[src/rtl/dffn_pipe_bank.sv]
// dffn_pipe_bank: WIDTH-bit, DEPTH-stage pipeline of falling-edge registers.
// Each stage carries a valid bit. The bank supports stall (EN), synchronous SET
// and FLUSH, and an occupancy count that always equals the number of valid stages.
// Optional scan chain over all state bits: define DFFN_PIPE_BANK_SCAN_EN to add
// the SE/SI/SO ports.
module dffn_pipe_bank #(
    parameter int               WIDTH     = 8,
    parameter int               DEPTH     = 3,
    parameter logic [WIDTH-1:0] RESET_VAL = {WIDTH{1'b0}},
    parameter logic [WIDTH-1:0] SET_VAL   = {WIDTH{1'b1}}
) (
    input  logic                       CLK,
    input  logic                       RST,
    input  logic                       EN,
    input  logic                       SET,
    input  logic                       FLUSH,
    input  logic [WIDTH-1:0]           D,
    input  logic                       D_VLD,
`ifdef DFFN_PIPE_BANK_SCAN_EN
    input  logic                       SE,
    input  logic                       SI,
    output logic                       SO,
`endif
    output logic [WIDTH-1:0]           Q,
    output logic                       Q_VLD,
    output logic [$clog2(DEPTH+1)-1:0] COUNT
);

    localparam int CW = $clog2(DEPTH+1);

    // Registered state
    logic [WIDTH-1:0] data_r   [DEPTH];
    logic [DEPTH-1:0] vld_r;
    logic [CW-1:0]    cnt_r;

    // Contents after a one-stage advance
    logic [WIDTH-1:0] data_adv [DEPTH];
    logic [DEPTH-1:0] vld_adv;
    logic [CW-1:0]    cnt_adv;

    // Next state of the functional (non-scan) path
    logic [WIDTH-1:0] data_fn  [DEPTH];
    logic [DEPTH-1:0] vld_fn;
    logic [CW-1:0]    cnt_fn;

    // Next state actually loaded at the falling edge
    logic [WIDTH-1:0] data_nx  [DEPTH];
    logic [DEPTH-1:0] vld_nx;
    logic [CW-1:0]    cnt_nx;

    // Stage 0 takes the input word; every other stage takes its predecessor.
    // Invalid words shift like valid ones, so bubbles are never collapsed.
    assign data_adv[0] = D;
    assign vld_adv[0]  = D_VLD;
    for (genvar i = 1; i < DEPTH; i++) begin : g_shift
        assign data_adv[i] = data_r[i-1];
        assign vld_adv[i]  = vld_r[i-1];
    end

    // One word may enter and one may leave per advance; both together cancel.
    assign cnt_adv = cnt_r + CW'(D_VLD) - CW'(vld_r[DEPTH-1]);

    // SET over FLUSH over EN. Conditional operators are used so an unknown
    // control merges the candidate values to X instead of silently picking one.
    for (genvar i = 0; i < DEPTH; i++) begin : g_fn
        assign data_fn[i] = SET ? SET_VAL : (FLUSH ? data_r[i] : (EN ? data_adv[i] : data_r[i]));
    end
    assign vld_fn = SET ? '0 : (FLUSH ? '0 : (EN ? vld_adv : vld_r));
    assign cnt_fn = SET ? '0 : (FLUSH ? '0 : (EN ? cnt_adv : cnt_r));

`ifdef DFFN_PIPE_BANK_SCAN_EN
    localparam int SW = WIDTH + 1;
    localparam int NB = DEPTH * SW;

    logic [NB-1:0]    chain_cur;
    logic [NB-1:0]    chain_sh;
    logic [WIDTH-1:0] data_sc  [DEPTH];
    logic [DEPTH-1:0] vld_sc;

    function automatic logic [CW-1:0] popcount(input logic [DEPTH-1:0] v);
        logic [CW-1:0] c;
        c = '0;
        for (int i = 0; i < DEPTH; i++) c = c + CW'(v[i]);
        return c;
    endfunction

    // Chain order per stage: valid bit first, then data LSB to MSB; stage 0 nearest SI.
    for (genvar i = 0; i < DEPTH; i++) begin : g_chain
        assign chain_cur[i*SW]            = vld_r[i];
        assign chain_cur[i*SW+1 +: WIDTH] = data_r[i];
        assign vld_sc[i]                  = chain_sh[i*SW];
        assign data_sc[i]                 = chain_sh[i*SW+1 +: WIDTH];
        assign data_nx[i]                 = SE ? data_sc[i] : data_fn[i];
    end
    assign chain_sh = {chain_cur[NB-2:0], SI};
    assign vld_nx   = SE ? vld_sc : vld_fn;
    // After a scan shift the count is rebuilt from the valid bits that landed.
    assign cnt_nx   = SE ? popcount(vld_sc) : cnt_fn;
    assign SO       = data_r[DEPTH-1][WIDTH-1];
`else
    for (genvar i = 0; i < DEPTH; i++) begin : g_nx
        assign data_nx[i] = data_fn[i];
    end
    assign vld_nx = vld_fn;
    assign cnt_nx = cnt_fn;
`endif

    // State register: asynchronous reset, otherwise load next state on falling CLK.
    always_ff @(negedge CLK or posedge RST) begin
        if (RST) begin
            for (int i = 0; i < DEPTH; i++) data_r[i] <= RESET_VAL;
            vld_r <= '0;
            cnt_r <= '0;
        end else begin
            for (int i = 0; i < DEPTH; i++) data_r[i] <= data_nx[i];
            vld_r <= vld_nx;
            cnt_r <= cnt_nx;
        end
    end

    assign Q     = data_r[DEPTH-1];
    assign Q_VLD = vld_r[DEPTH-1];
    assign COUNT = cnt_r;

endmodule

[config.mk]
export PLATFORM = asap7
export DESIGN_NAME = dffn_pipe_bank
export DESIGN_NICKNAME = d
export VERILOG_FILES = /design/src/rtl/dffn_pipe_bank.sv
export SDC_FILE = /design/constraint.sdc
export NUM_CORES = 1
export LEC_CHECK = 0
export ABC_AREA = 1
export BUFFER_PORTS_ARGS = -buffer_cell BUFx3_ASAP7_75t_R
export CAP_MARGIN = 20
export CELL_PAD_IN_SITES_DETAIL_PLACEMENT = 1
export CELL_PAD_IN_SITES_GLOBAL_PLACEMENT = 2
export CORE_MARGIN = 1
export CORE_UTILIZATION = 42
export CORNER = BC
export CTS_BUF_LIST = BUFx16f_ASAP7_75t_R
export DETAILED_ROUTE_END_ITERATION = 10
export MAX_ROUTING_LAYER = M5
export PLACE_DENSITY = 0.83
export SETUP_SLACK_MARGIN = 40.0
export SLEW_MARGIN = 5
export SYNTH_ARGS = -nofsm -noshare
export SYNTH_HDL_FRONTEND = slang
export SYNTH_SLANG_ARGS = --single-unit
[constraint.sdc]
# times in ps, capacitances in fF
create_clock -name CLK -period 180 [get_ports CLK]
set_input_delay 18 -clock CLK [delete_from_list [all_inputs] [get_ports CLK]]
set_output_delay 18 -clock CLK [all_outputs]
set_load 10 [all_outputs]
* Word level (Yosys, flattened, before mapping)
Index checks and enable logic that the tools add are counted.
** Storage, ports and cells
- Bits in registers :: 29
- Latch bits :: 0
- Word-level logic and storage cells :: 26
- Memory bits (read-only) :: 0
- Memories :: 0
- Output and inout bits :: 11
- Bits in writable memories :: 0
** Operators by class
- Reductions and logical operators :: 3
- Eq/ne operators :: 1
- Divide/modulo/power cells :: 0
- Shift operators :: 0
- Magnitude comparators :: 0
- Bitwise logic cells :: 0
- $add $sub $neg :: 2
- Multiplexer cells :: 15
- Multipliers :: 0
** Operators by type and width (number)
- 8-bit two-way mux :: 9
- 3-bit two-way mux :: 3
- 2-bit two-way mux :: 3
- 3-bit nonzero test :: 1
- 2-bit by 1-bit adder with 2-bit output :: 1
- 2-bit inequality test, second input constant :: 1
- 2-bit AND reduction :: 1
- 2-bit nonzero test :: 1
- 2-bit by 1-bit subtractor with 2-bit output :: 1

* Depth between registers and ports, before layout
Gate-level depths: netlist of the first run.
- Word-level depth :: 5
- Gate-level depth with buffers :: 5

==> flow_summary.toml, run 1 <==
[run_status]
status = "finished, violations left"
failed_checks = "negative setup slack"

[clock_network]
cts_buffers = 5
htree_levels = 2
ctsHoldBuffers = 0
clock-sinks = 29
clk_pin_slew_ps = 7
ctsLongestPathBuffers = 2
cts_tree = "done"
clock_latency_ps = 38
clock-root-buffer = "BUFx16f"

[pwr]
p_total_uw = 791
ir_worst_vdd_uv = 6290
p_per_area_nw_per_um2 = 24800
p_leak_uw = 0.0220

[route]
via_per_inst = 5.44
drt-total-wl_um = 467
route.m3.wl_um = 250
m4WireLength_um = 35
drtIter0Drc = 10
drc = 0
wl_m2_um = 160
drt_first_pass_iters = 2
detail_route.wl_per_cell_um = 1.70
antenna_left = 0
route.vias.total = 1495

[worst_setup_path]
setup.worst_path.start = "COUNT[1]$_DFFE_NP0P_"
reg2reg_slack_ps = 24
slowest_delay_ps = 48
crit_path_end_kind = "output pin"
path_cells = "INVx3 -> BUFx6f"
arrival_ps = 205
startpoint_type = "flip-flop"
r2r_start = "COUNT[1]$_DFFE_NP0P_"
worst_ep_required_time_ps = 162
cp_max_fo = 2
crit_slowest_cell = "DFFASRHQNx1"
crit_type = "reg -> out"

[floorplanning]
io_pins = 25
rows = 25
die_area_um2 = 78.0
core-area_um2 = 45.9
fp.dieW_um = 8.83
start_util = 0.427
die_h_um = 8.83

[logic_synthesis]
yosys.area.top_type_share = 0.561
netlist.top_cell.by_area = "DFFASRHQNx1"
synth_seq_cells = 29
synth.avg_cell_area_um2 = 0.180
netlist_instances = 109
netlist_area_um2 = 19.6
ys_types = 18
synthTopCellsByArea = "DFFASRHQNx1 56%, AOI22x1 18%, BUFx12f 5.4%, INVx1 4.7%, NAND2x1 3.1%"
yosysSeqAreaShare = 0.561
ys.warnings.count = 1

[timing]
layout_setup_ws_ps = -42.7
hold-worst-slack_ps = 39.4
rsz0062_at_grt = "true"
finClkSkew_ps = 2.53
finalSetupViolCount = 11
finalMaxSlewViolations = 0
hold_violations = 0
relSlewSlack = 0.870
worstMarginPinSlew_ps = 41.7

[cells_and_area]
antenna_cells = 0
syn2layout_area_growth_pct = 62.5
final_cells = 275
drive_gt1_frac = 0.391
nets = 238

[global_route]
grt_max_degree = 12
grt_pass1_wl_um = 748
grt_pass1_vias = 1575
overflow = 0
grt_use_total = 0.103

[flow_run]
maxCapViolations = 0

[place]
place_inst = 226
dp_hpwl_um = 263
place_ws_ps = -21.1
placement.io_buffers = 24
gp_congestion = 0.538

[worst_hold_path]
hold_path_startpoint = "data_adv[7]$_DFFE_NP0P_"
hp-class = "reg -> reg"
-- cells in the mapped netlist --
library cell	n
NOR2x1	1
AND3x4	1
BUFx12f	4
AND3x1	1
BUFx4	1
AOI22x1	24
INVx1	21
TIEHIx1	1
XOR2x2	1
NAND2x1	7
BUFx6f	1
OAI21x1	4
DFFASRHQNx1	29
NAND3x1	1
AO22x1	3
AOI21x1	2
INVx2	6
OA21x2	1
-- state kept, by name, indices dropped and copies added (netlist names) --
signal    count
vld_r         3
data_adv     16
Q             8
COUNT         2
-- power by group --
part / internal (uW) / switching (uW)
sequential: 207 / 5.56
clock: 299 / 201
combinational: 36.4 / 42.1
-- critical path, delay by kind of cell, from the launching register on --
kind,cells,cell delay [ps]
buffers and inverters,2,27
flip-flops,1,48
-- kinds of logic after synthesis --
logic type,Yosys count,share of synthesized area
AO/OA/AOI/OAI,34,0.239
flip-flops,29,0.561
AND/OR/NAND/NOR,11,0.0587
buffers and inverters,33,0.131
other,1,0.00223
XOR/XNOR,1,0.00818
-- cell type report --
cell class,instances,area (um2)
timing repair buffer,58,7.23
clock buffer,5,1.60
inverter,26,1.68
multi-input combinational,46,6.11
tie,29,1.27
sequential,29,11.0
clock inverter,32,1.52
fill,347,14.1
tap,50,1.46
-- cells in the final DEF (no fill, tap or decap), types with 2 or more instances in the layout --
master,netlist,layout
OAI21x1,4,4
AO22x2,0,3
INVx3,0,13
NAND2x1,7,6
BUFx3,0,31
DFFASRHQNx1,29,29
AOI22x1,24,24
AOI21x1,2,2
BUFx6f,1,22
BUFx16f,0,5
INVx5,0,2
INVx1,21,40
BUFx12f,4,5
TIEHIx1,1,29
-- stage by stage --
step	TNS [ps]	area (um2)	utilization
5_1_grt	-475	31.9	0.694
3_3_place_gp	-544	25.8	0.562
2_1_floorplan	-116	21.4	-
4_1_cts	-423	31.7	0.690
6_report	-431	31.9	0.694
3_5_place_dp	-566	25.8	0.562
-- final timing paths --
| check | to | cells after the start |
|---|---|---|
| max | COUNT[1] | 2 |
| min | Q[7]$_DFFE_NP0P_ | 1 |
| max reg2reg | COUNT[1]$_DFFE_NP0P_ | 8 |
| min reg2reg | Q[7]$_DFFE_NP0P_ | 1 |
| max in group asynchronous | data_adv[2]$_DFFE_NP0P_ | 3 |
| min in group asynchronous | data_adv[9]$_DFFE_NP0P_ | 2 |
-- layer usage --
metal / vias up / global-route usage / share of wire
M7: - / - / 0
M1: 557 / - / -
M5: 0 / 0.0452 / 0.043
M6: 0 / - / 0
M2: 823 / 0.147 / 0.34
M3: 89 / 0.161 / 0.54
M4: 26 / 0.0341 / 0.075
-- timing repair --
action / CTS / global route
pin swaps: 15 / 5
resized for setup: 49 / 0
setup buffers: 7 / 2
setup endpoints to repair: 40 / 40
cloned: 4 / 0
(Power assumes the default switching activity.)
==> run 2: changes to the inputs <==
--- a/config.mk
+++ b/config.mk
@@ -18,4 +18,5 @@
 export MAX_ROUTING_LAYER = M5
 export PLACE_DENSITY = 0.83
+export RECOVER_POWER = 50
 export SETUP_SLACK_MARGIN = 40.0
 export SLEW_MARGIN = 5
==> constraint.sdc (replaced) <==
# times in ps, capacitances in fF
create_clock -name CLK -period 180 [get_ports CLK]
set_input_delay 18 -clock CLK [delete_from_list [all_inputs] [get_ports CLK]]
set_output_delay 18 -clock CLK [all_outputs]
set_load 1 [all_outputs]
==> run 2 against run 1 <==
  * The flow still finishes with violations (negative setup slack)
  * Clock skew grew 0.27 ps
  * Die area is the same
  * Via count shrank 1.5%
  * Routed wire length grew 0.64%
  * Non-clock buffer count shrank 3
  * Utilization shrank 2.6 points
  * Largest cell class unchanged
==> flow_summary.toml, run 2 (synthesis gave the netlist of run 1 again) <==
[run_status]
failed_checks = "negative setup slack"
status = "finished, violations left"

[clock_network]
htree_levels = 2
cts_buffers = 5
clock-sinks = 29
cts_tree = "done"
ctsLongestPathBuffers = 2
clk_pin_slew_ps = 7
clock-root-buffer = "BUFx16f"
ctsHoldBuffers = 0
clock_latency_ps = 38

[route]
drtIter0Drc = 14
drt_first_pass_iters = 3
drt-total-wl_um = 470
antenna_left = 0
via_per_inst = 5.42
route.vias.total = 1473
detail_route.wl_per_cell_um = 1.73
drc = 0

[worst_setup_path]
reg2reg_to = "COUNT[1]$_DFFE_NP0P_"
crit_type = "reg -> out"
arrival_ps = 195
r2r_start = "vld_r[2]$_DFFE_NP0P_"
cp.buffers_inverters = 2
crit_path_end_kind = "output pin"
startpoint_type = "flip-flop"
reg2reg_slack_ps = 35
crit_end = "Q_VLD"
slowest_delay_ps = 44
cp_num_cells = 2
worst_ep_required_time_ps = 162
setup.worst_path.start = "vld_r[2]$_DFFE_NP0P_"
crit_family = "flip-flops"
cp_max_fo = 2
ff2ff_path_depth = 5
path_cells = "INVx2 -> BUFx3"
crit_slowest_cell = "DFFASRHQNx1"

[cells_and_area]
nFillCells = 338
nets = 236
largest_reg_flops = 16
layout_common_cells = "50 x INVx1, 38 x BUFx3, 29 x DFFASRHQNx1, 29 x TIEHIx1, 24 x AOI22x1"
final_cells = 272
drive_gt1_frac = 0.342
antenna_cells = 0
syn2layout_area_growth_pct = 56.3
layout_commonest_cell = "INVx1"

[pwr]
p_switching_uw = 233
p_per_area_nw_per_um2 = 25000
p_leak_uw = 0.0192
internal_power_uw = 534
switching_share = 0.303
clkPwrFrac = 0.625
seq_power_share = 0.277
power_frac_comb = 0.099
ir_worst_vdd_uv = 6680

[floorplanning]
rows = 25
die_area_um2 = 78.0
fp.dieW_um = 8.83
core-area_um2 = 45.9
io_pins = 25
start_util = 0.427
die_h_um = 8.83

[timing]
rsz0062_at_grt = "true"
hold_violations = 0
layout_setup_ws_ps = -32.6
worstMarginPinSlew_ps = 97.5
finalMaxSlewViolations = 0
relSlewSlack = 0.695
setup_tns_ps = -328
finClkSkew_ps = 2.80
finalSetupViolCount = 11

[flow_run]
maxCapViolations = 0

[global_route]
grt_use_total = 0.107
grt_pass1_wl_um = 768
grt_max_degree = 30
overflow = 0
grt_pass1_vias = 1656

[place]
place_inst = 221
gp_congestion = 0.540
dp_hpwl_um = 260
placement.io_buffers = 24

[worst_hold_path]
hp-class = "reg -> reg"
==> run 2: changes by cell type in the layout (fill, tap and decap cells not counted) <==
| cell | previous run | this run |
|---|---|---|
| INVx3 | 13 | 0 |
| BUFx6f | 22 | 10 |
| INVx1 | 40 | 50 |
| BUFx3 | 31 | 38 |
| INVx2 | 1 | 4 |
| BUFx2 | 0 | 2 |
| AND3x1 | 1 | 0 |
| AND3x2 | 0 | 1 |
| AND3x4 | 1 | 2 |
| INVx5 | 2 | 1 |
==> run 2: how the worst min path moves through the flow <==
stage,from,end,slack [ps],cells after the start
global placement,data_adv[11]$_DFFE_NP0P_,data_adv[3]$_DFFE_NP0P_,40,1
finish,data_adv[12]$_DFFE_NP0P_,data_adv[4]$_DFFE_NP0P_,39,1
global route,data_adv[12]$_DFFE_NP0P_,data_adv[4]$_DFFE_NP0P_,40,1
detailed placement,data_adv[15]$_DFFE_NP0P_,data_adv[7]$_DFFE_NP0P_,40,1
CTS,data_adv[12]$_DFFE_NP0P_,data_adv[4]$_DFFE_NP0P_,38,1
floorplan,data_adv[10]$_DFFE_NP0P_,data_adv[2]$_DFFE_NP0P_,39,1
==> run 2: cell type report <==
| cell class | instances | area, um2 | area share |
|---|---|---|---|
| multi-input combinational | 47 | 6.33 | 0.206 |
| clock buffer | 5 | 1.60 | 0.0523 |
| timing repair buffer | 55 | 6.24 | 0.204 |
| tie | 29 | 1.27 | 0.0414 |
| inverter | 26 | 1.39 | 0.0452 |
| clock inverter | 31 | 1.37 | 0.0447 |
| tap | 50 | 1.46 | 0.0476 |
| sequential | 29 | 11.0 | 0.359 |
==> run 2: per-stage QoR <==
step                       util  hold slack, ps  setup WS, ps  total power [uW]  cell area, um2
after floorplan               -            38.9         -4.79               308            21.0
after global routing      0.667            39.6         -36.8               794            30.6
after global placement    0.544            39.7         -18.8               321            25.0
after detailed placement  0.544            40.5         -19.1               322            25.0
final                     0.667            38.6         -32.6               767            30.6
after CTS                 0.664            38.3         -32.2               766            30.5
==> run 2: per-layer routing <==
layer  global-route usage  up-vias  wire length, um
M5                 0.0485        0               31
M1                      -      554                -
M3                  0.164       97              247
M7                      -        -                0
M6                      -        0                0
M4                 0.0415       42               34
M2                  0.152      780              157
==> run 2: repair_timing <==
item,in CTS,in global routing
setup endpoints to repair,40,40
setup buffers,8,3
cloned,5,0
pin swaps,17,7
resized for setup,34,0
==> run 2: worst register-to-register path, stage delays in order, from the launching register on <==
cell	delay, ps
DFFASRHQNx1	44
BUFx3	21
XOR2x2	24
NAND2x1	18
AOI21x1	12
OAI21x1	11
==> run 2: power by group through the flow <==
stage,sequential [uW],combinational (uW),clock (uW)
after global placement,214,56.5,49.7
final,212,75.7,479
after detailed placement,215,57.4,49.7
after global routing,212,78.8,503
after CTS,212,74.9,479
after floorplan,214,44.4,49.7
==> run 3: changes to the inputs <==
Settings changed: PLACE_DENSITY 0.83 to 0.92.
==> run 3 against run 2 <==
  * The run still ends with negative setup slack unresolved
  * Utilization is 1.8 points higher
  * Sequential share of layout area is 0.93 points lower
  * Clock power hardly changed
  * Routed wire length is 11% higher
  * Sequential power hardly changed
  * Power is 0.25% higher
  * Critical path depth stayed put
  * Critical path type unchanged
  * Critical endpoint unchanged
==> flow_summary.toml, run 3 (synthesis gave the netlist of run 1 again) <==
[cells_and_area]
drive_gt1_frac = 0.384
layout_common_cells = "50 x INVx1, 48 x BUFx3, 29 x DFFASRHQNx1, 29 x TIEHIx1, 24 x AOI22x1"
finish.utilization = 0.685
antenna_cells = 0
layout_commonest_cell = "INVx1"
nets = 246
largest_reg_flops = 16
syn2layout_area_growth_pct = 60.4

[worst_setup_path]
crit_type = "reg -> out"
startpoint_type = "flip-flop"
reg2reg_to = "COUNT[1]$_DFFE_NP0P_"
cp.buffers_inverters = 2
worst_ep_required_time_ps = 162
setup.worst_path.start = "vld_r[2]$_DFFE_NP0P_"
cp_max_fo = 2
slowest_delay_ps = 45
cp_num_cells = 2
crit_path_end_kind = "output pin"
path_cells = "INVx2 -> BUFx3"
crit_family = "flip-flops"
reg2reg_slack_ps = 22
crit_slowest_cell = "DFFASRHQNx1"
arrival_ps = 197
crit_end = "Q_VLD"
r2r_start = "vld_r[2]$_DFFE_NP0P_"
ff2ff_path_depth = 7

[flow_run]
maxCapViolations = 0

[pwr]
switching_share = 0.308
internal_power_uw = 532
p_total_uw = 769
ir_worst_vdd_uv = 6930
power_frac_comb = 0.096
p_leak_uw = 0.0205
clkPwrFrac = 0.627
p_per_area_nw_per_um2 = 24400
p_switching_uw = 237
seq_power_share = 0.276

[clock_network]
clk_pin_slew_ps = 7
ctsHoldBuffers = 0
clock-sinks = 29
ctsLongestPathBuffers = 2
clock_latency_ps = 38
cts_tree = "done"
clock-root-buffer = "BUFx16f"
htree_levels = 2
cts_buffers = 5

[run_status]
failed_checks = "negative setup slack"
status = "finished, violations left"

[floorplanning]
fp.dieW_um = 8.83
io_pins = 25
die_h_um = 8.83
rows = 25
core-area_um2 = 45.9
start_util = 0.427
die_area_um2 = 78.0

[timing]
relSlewSlack = 0.764
hold_violations = 0
rsz0062_at_grt = "true"
worstMarginPinSlew_ps = 75.6
layout_setup_ws_ps = -34.7
finalMaxSlewViolations = 0
finalSetupViolCount = 11
finClkSkew_ps = 3.07

[place]
dp_hpwl_um = 265
gp_congestion = 0.591
placement.io_buffers = 24

[global_route]
overflow = 0
grt_pass1_wl_um = 778
grt_max_degree = 24
grt_pass1_vias = 1644
grt_use_total = 0.108

[route]
wl_m2_um = 171
m4WireLength_um = 43
via_per_inst = 5.55
drt-total-wl_um = 522
drc = 0
drtIter0Drc = 18
route.vias.total = 1564
route.m3.wl_um = 289
detail_route.wl_per_cell_um = 1.85
antenna_left = 0
top_layer_used = "M5"
drt_first_pass_iters = 2

[worst_hold_path]
holdPathStages = 1
hp-class = "reg -> reg"
==> run 3: stage by stage <==
stage / TNS [ps] / hold slack (ps) / std cells / area (um2) / setup WS (ps)
after floorplan: -90.4 / 38.9 / 137 / 21.0 / -4.79
after global placement: -481 / 39.6 / 227 / 25.4 / -18.9
after detailed placement: -501 / 40.3 / 227 / 25.4 / -20.1
after CTS: -330 / 39.7 / 275 / 30.8 / -33.6
after global routing: -385 / 40.8 / 282 / 31.5 / -39.8
final: -338 / 39.0 / 282 / 31.5 / -34.7
==> run 3: layer usage <==
metal  global-route usage  vias up
M1                      -      574
M2                  0.155      872
M3                  0.168       95
M4                 0.0453       23
M5                 0.0379        0
M6                      -        0
M7                      -        -
==> run 3: worst min path at each step <==
stage                                  start                      end  slack (ps)
floorplan           data_adv[10]$_DFFE_NP0P_  data_adv[2]$_DFFE_NP0P_          39
global placement    data_adv[13]$_DFFE_NP0P_  data_adv[5]$_DFFE_NP0P_          40
detailed placement  data_adv[14]$_DFFE_NP0P_  data_adv[6]$_DFFE_NP0P_          40
CTS                  data_adv[7]$_DFFE_NP0P_         Q[7]$_DFFE_NP0P_          40
global route        data_adv[14]$_DFFE_NP0P_  data_adv[6]$_DFFE_NP0P_          41
finish               data_adv[7]$_DFFE_NP0P_         Q[7]$_DFFE_NP0P_          39
==> run 3: layout make-up <==
class | instances | area (um2)
clock buffer | 5 | 1.60
sequential | 29 | 11.0
fill | 341 | 14.5
inverter | 26 | 1.40
multi-input combinational | 47 | 6.60
tie | 29 | 1.27
timing repair buffer | 65 | 6.77
tap | 50 | 1.46
clock inverter | 31 | 1.37
==> run 3: repair_timing <==
| action | CTS | global route |
|---|---|---|
| cloned | 2 | 0 |
| setup buffers | 11 | 7 |
| pin swaps | 20 | 8 |
| setup endpoints to repair | 40 | 40 |
| resized for setup | 33 | 4 |
==> run 3: power by group through the flow <==
stage	clock network (uW)	registers, uW	logic, uW
finish	482	212	74.2
global route	506	212	77.3
detailed placement	49.7	215	57.8
CTS	475	212	72.3
floorplan	49.7	214	44.4
global placement	49.7	214	56.9
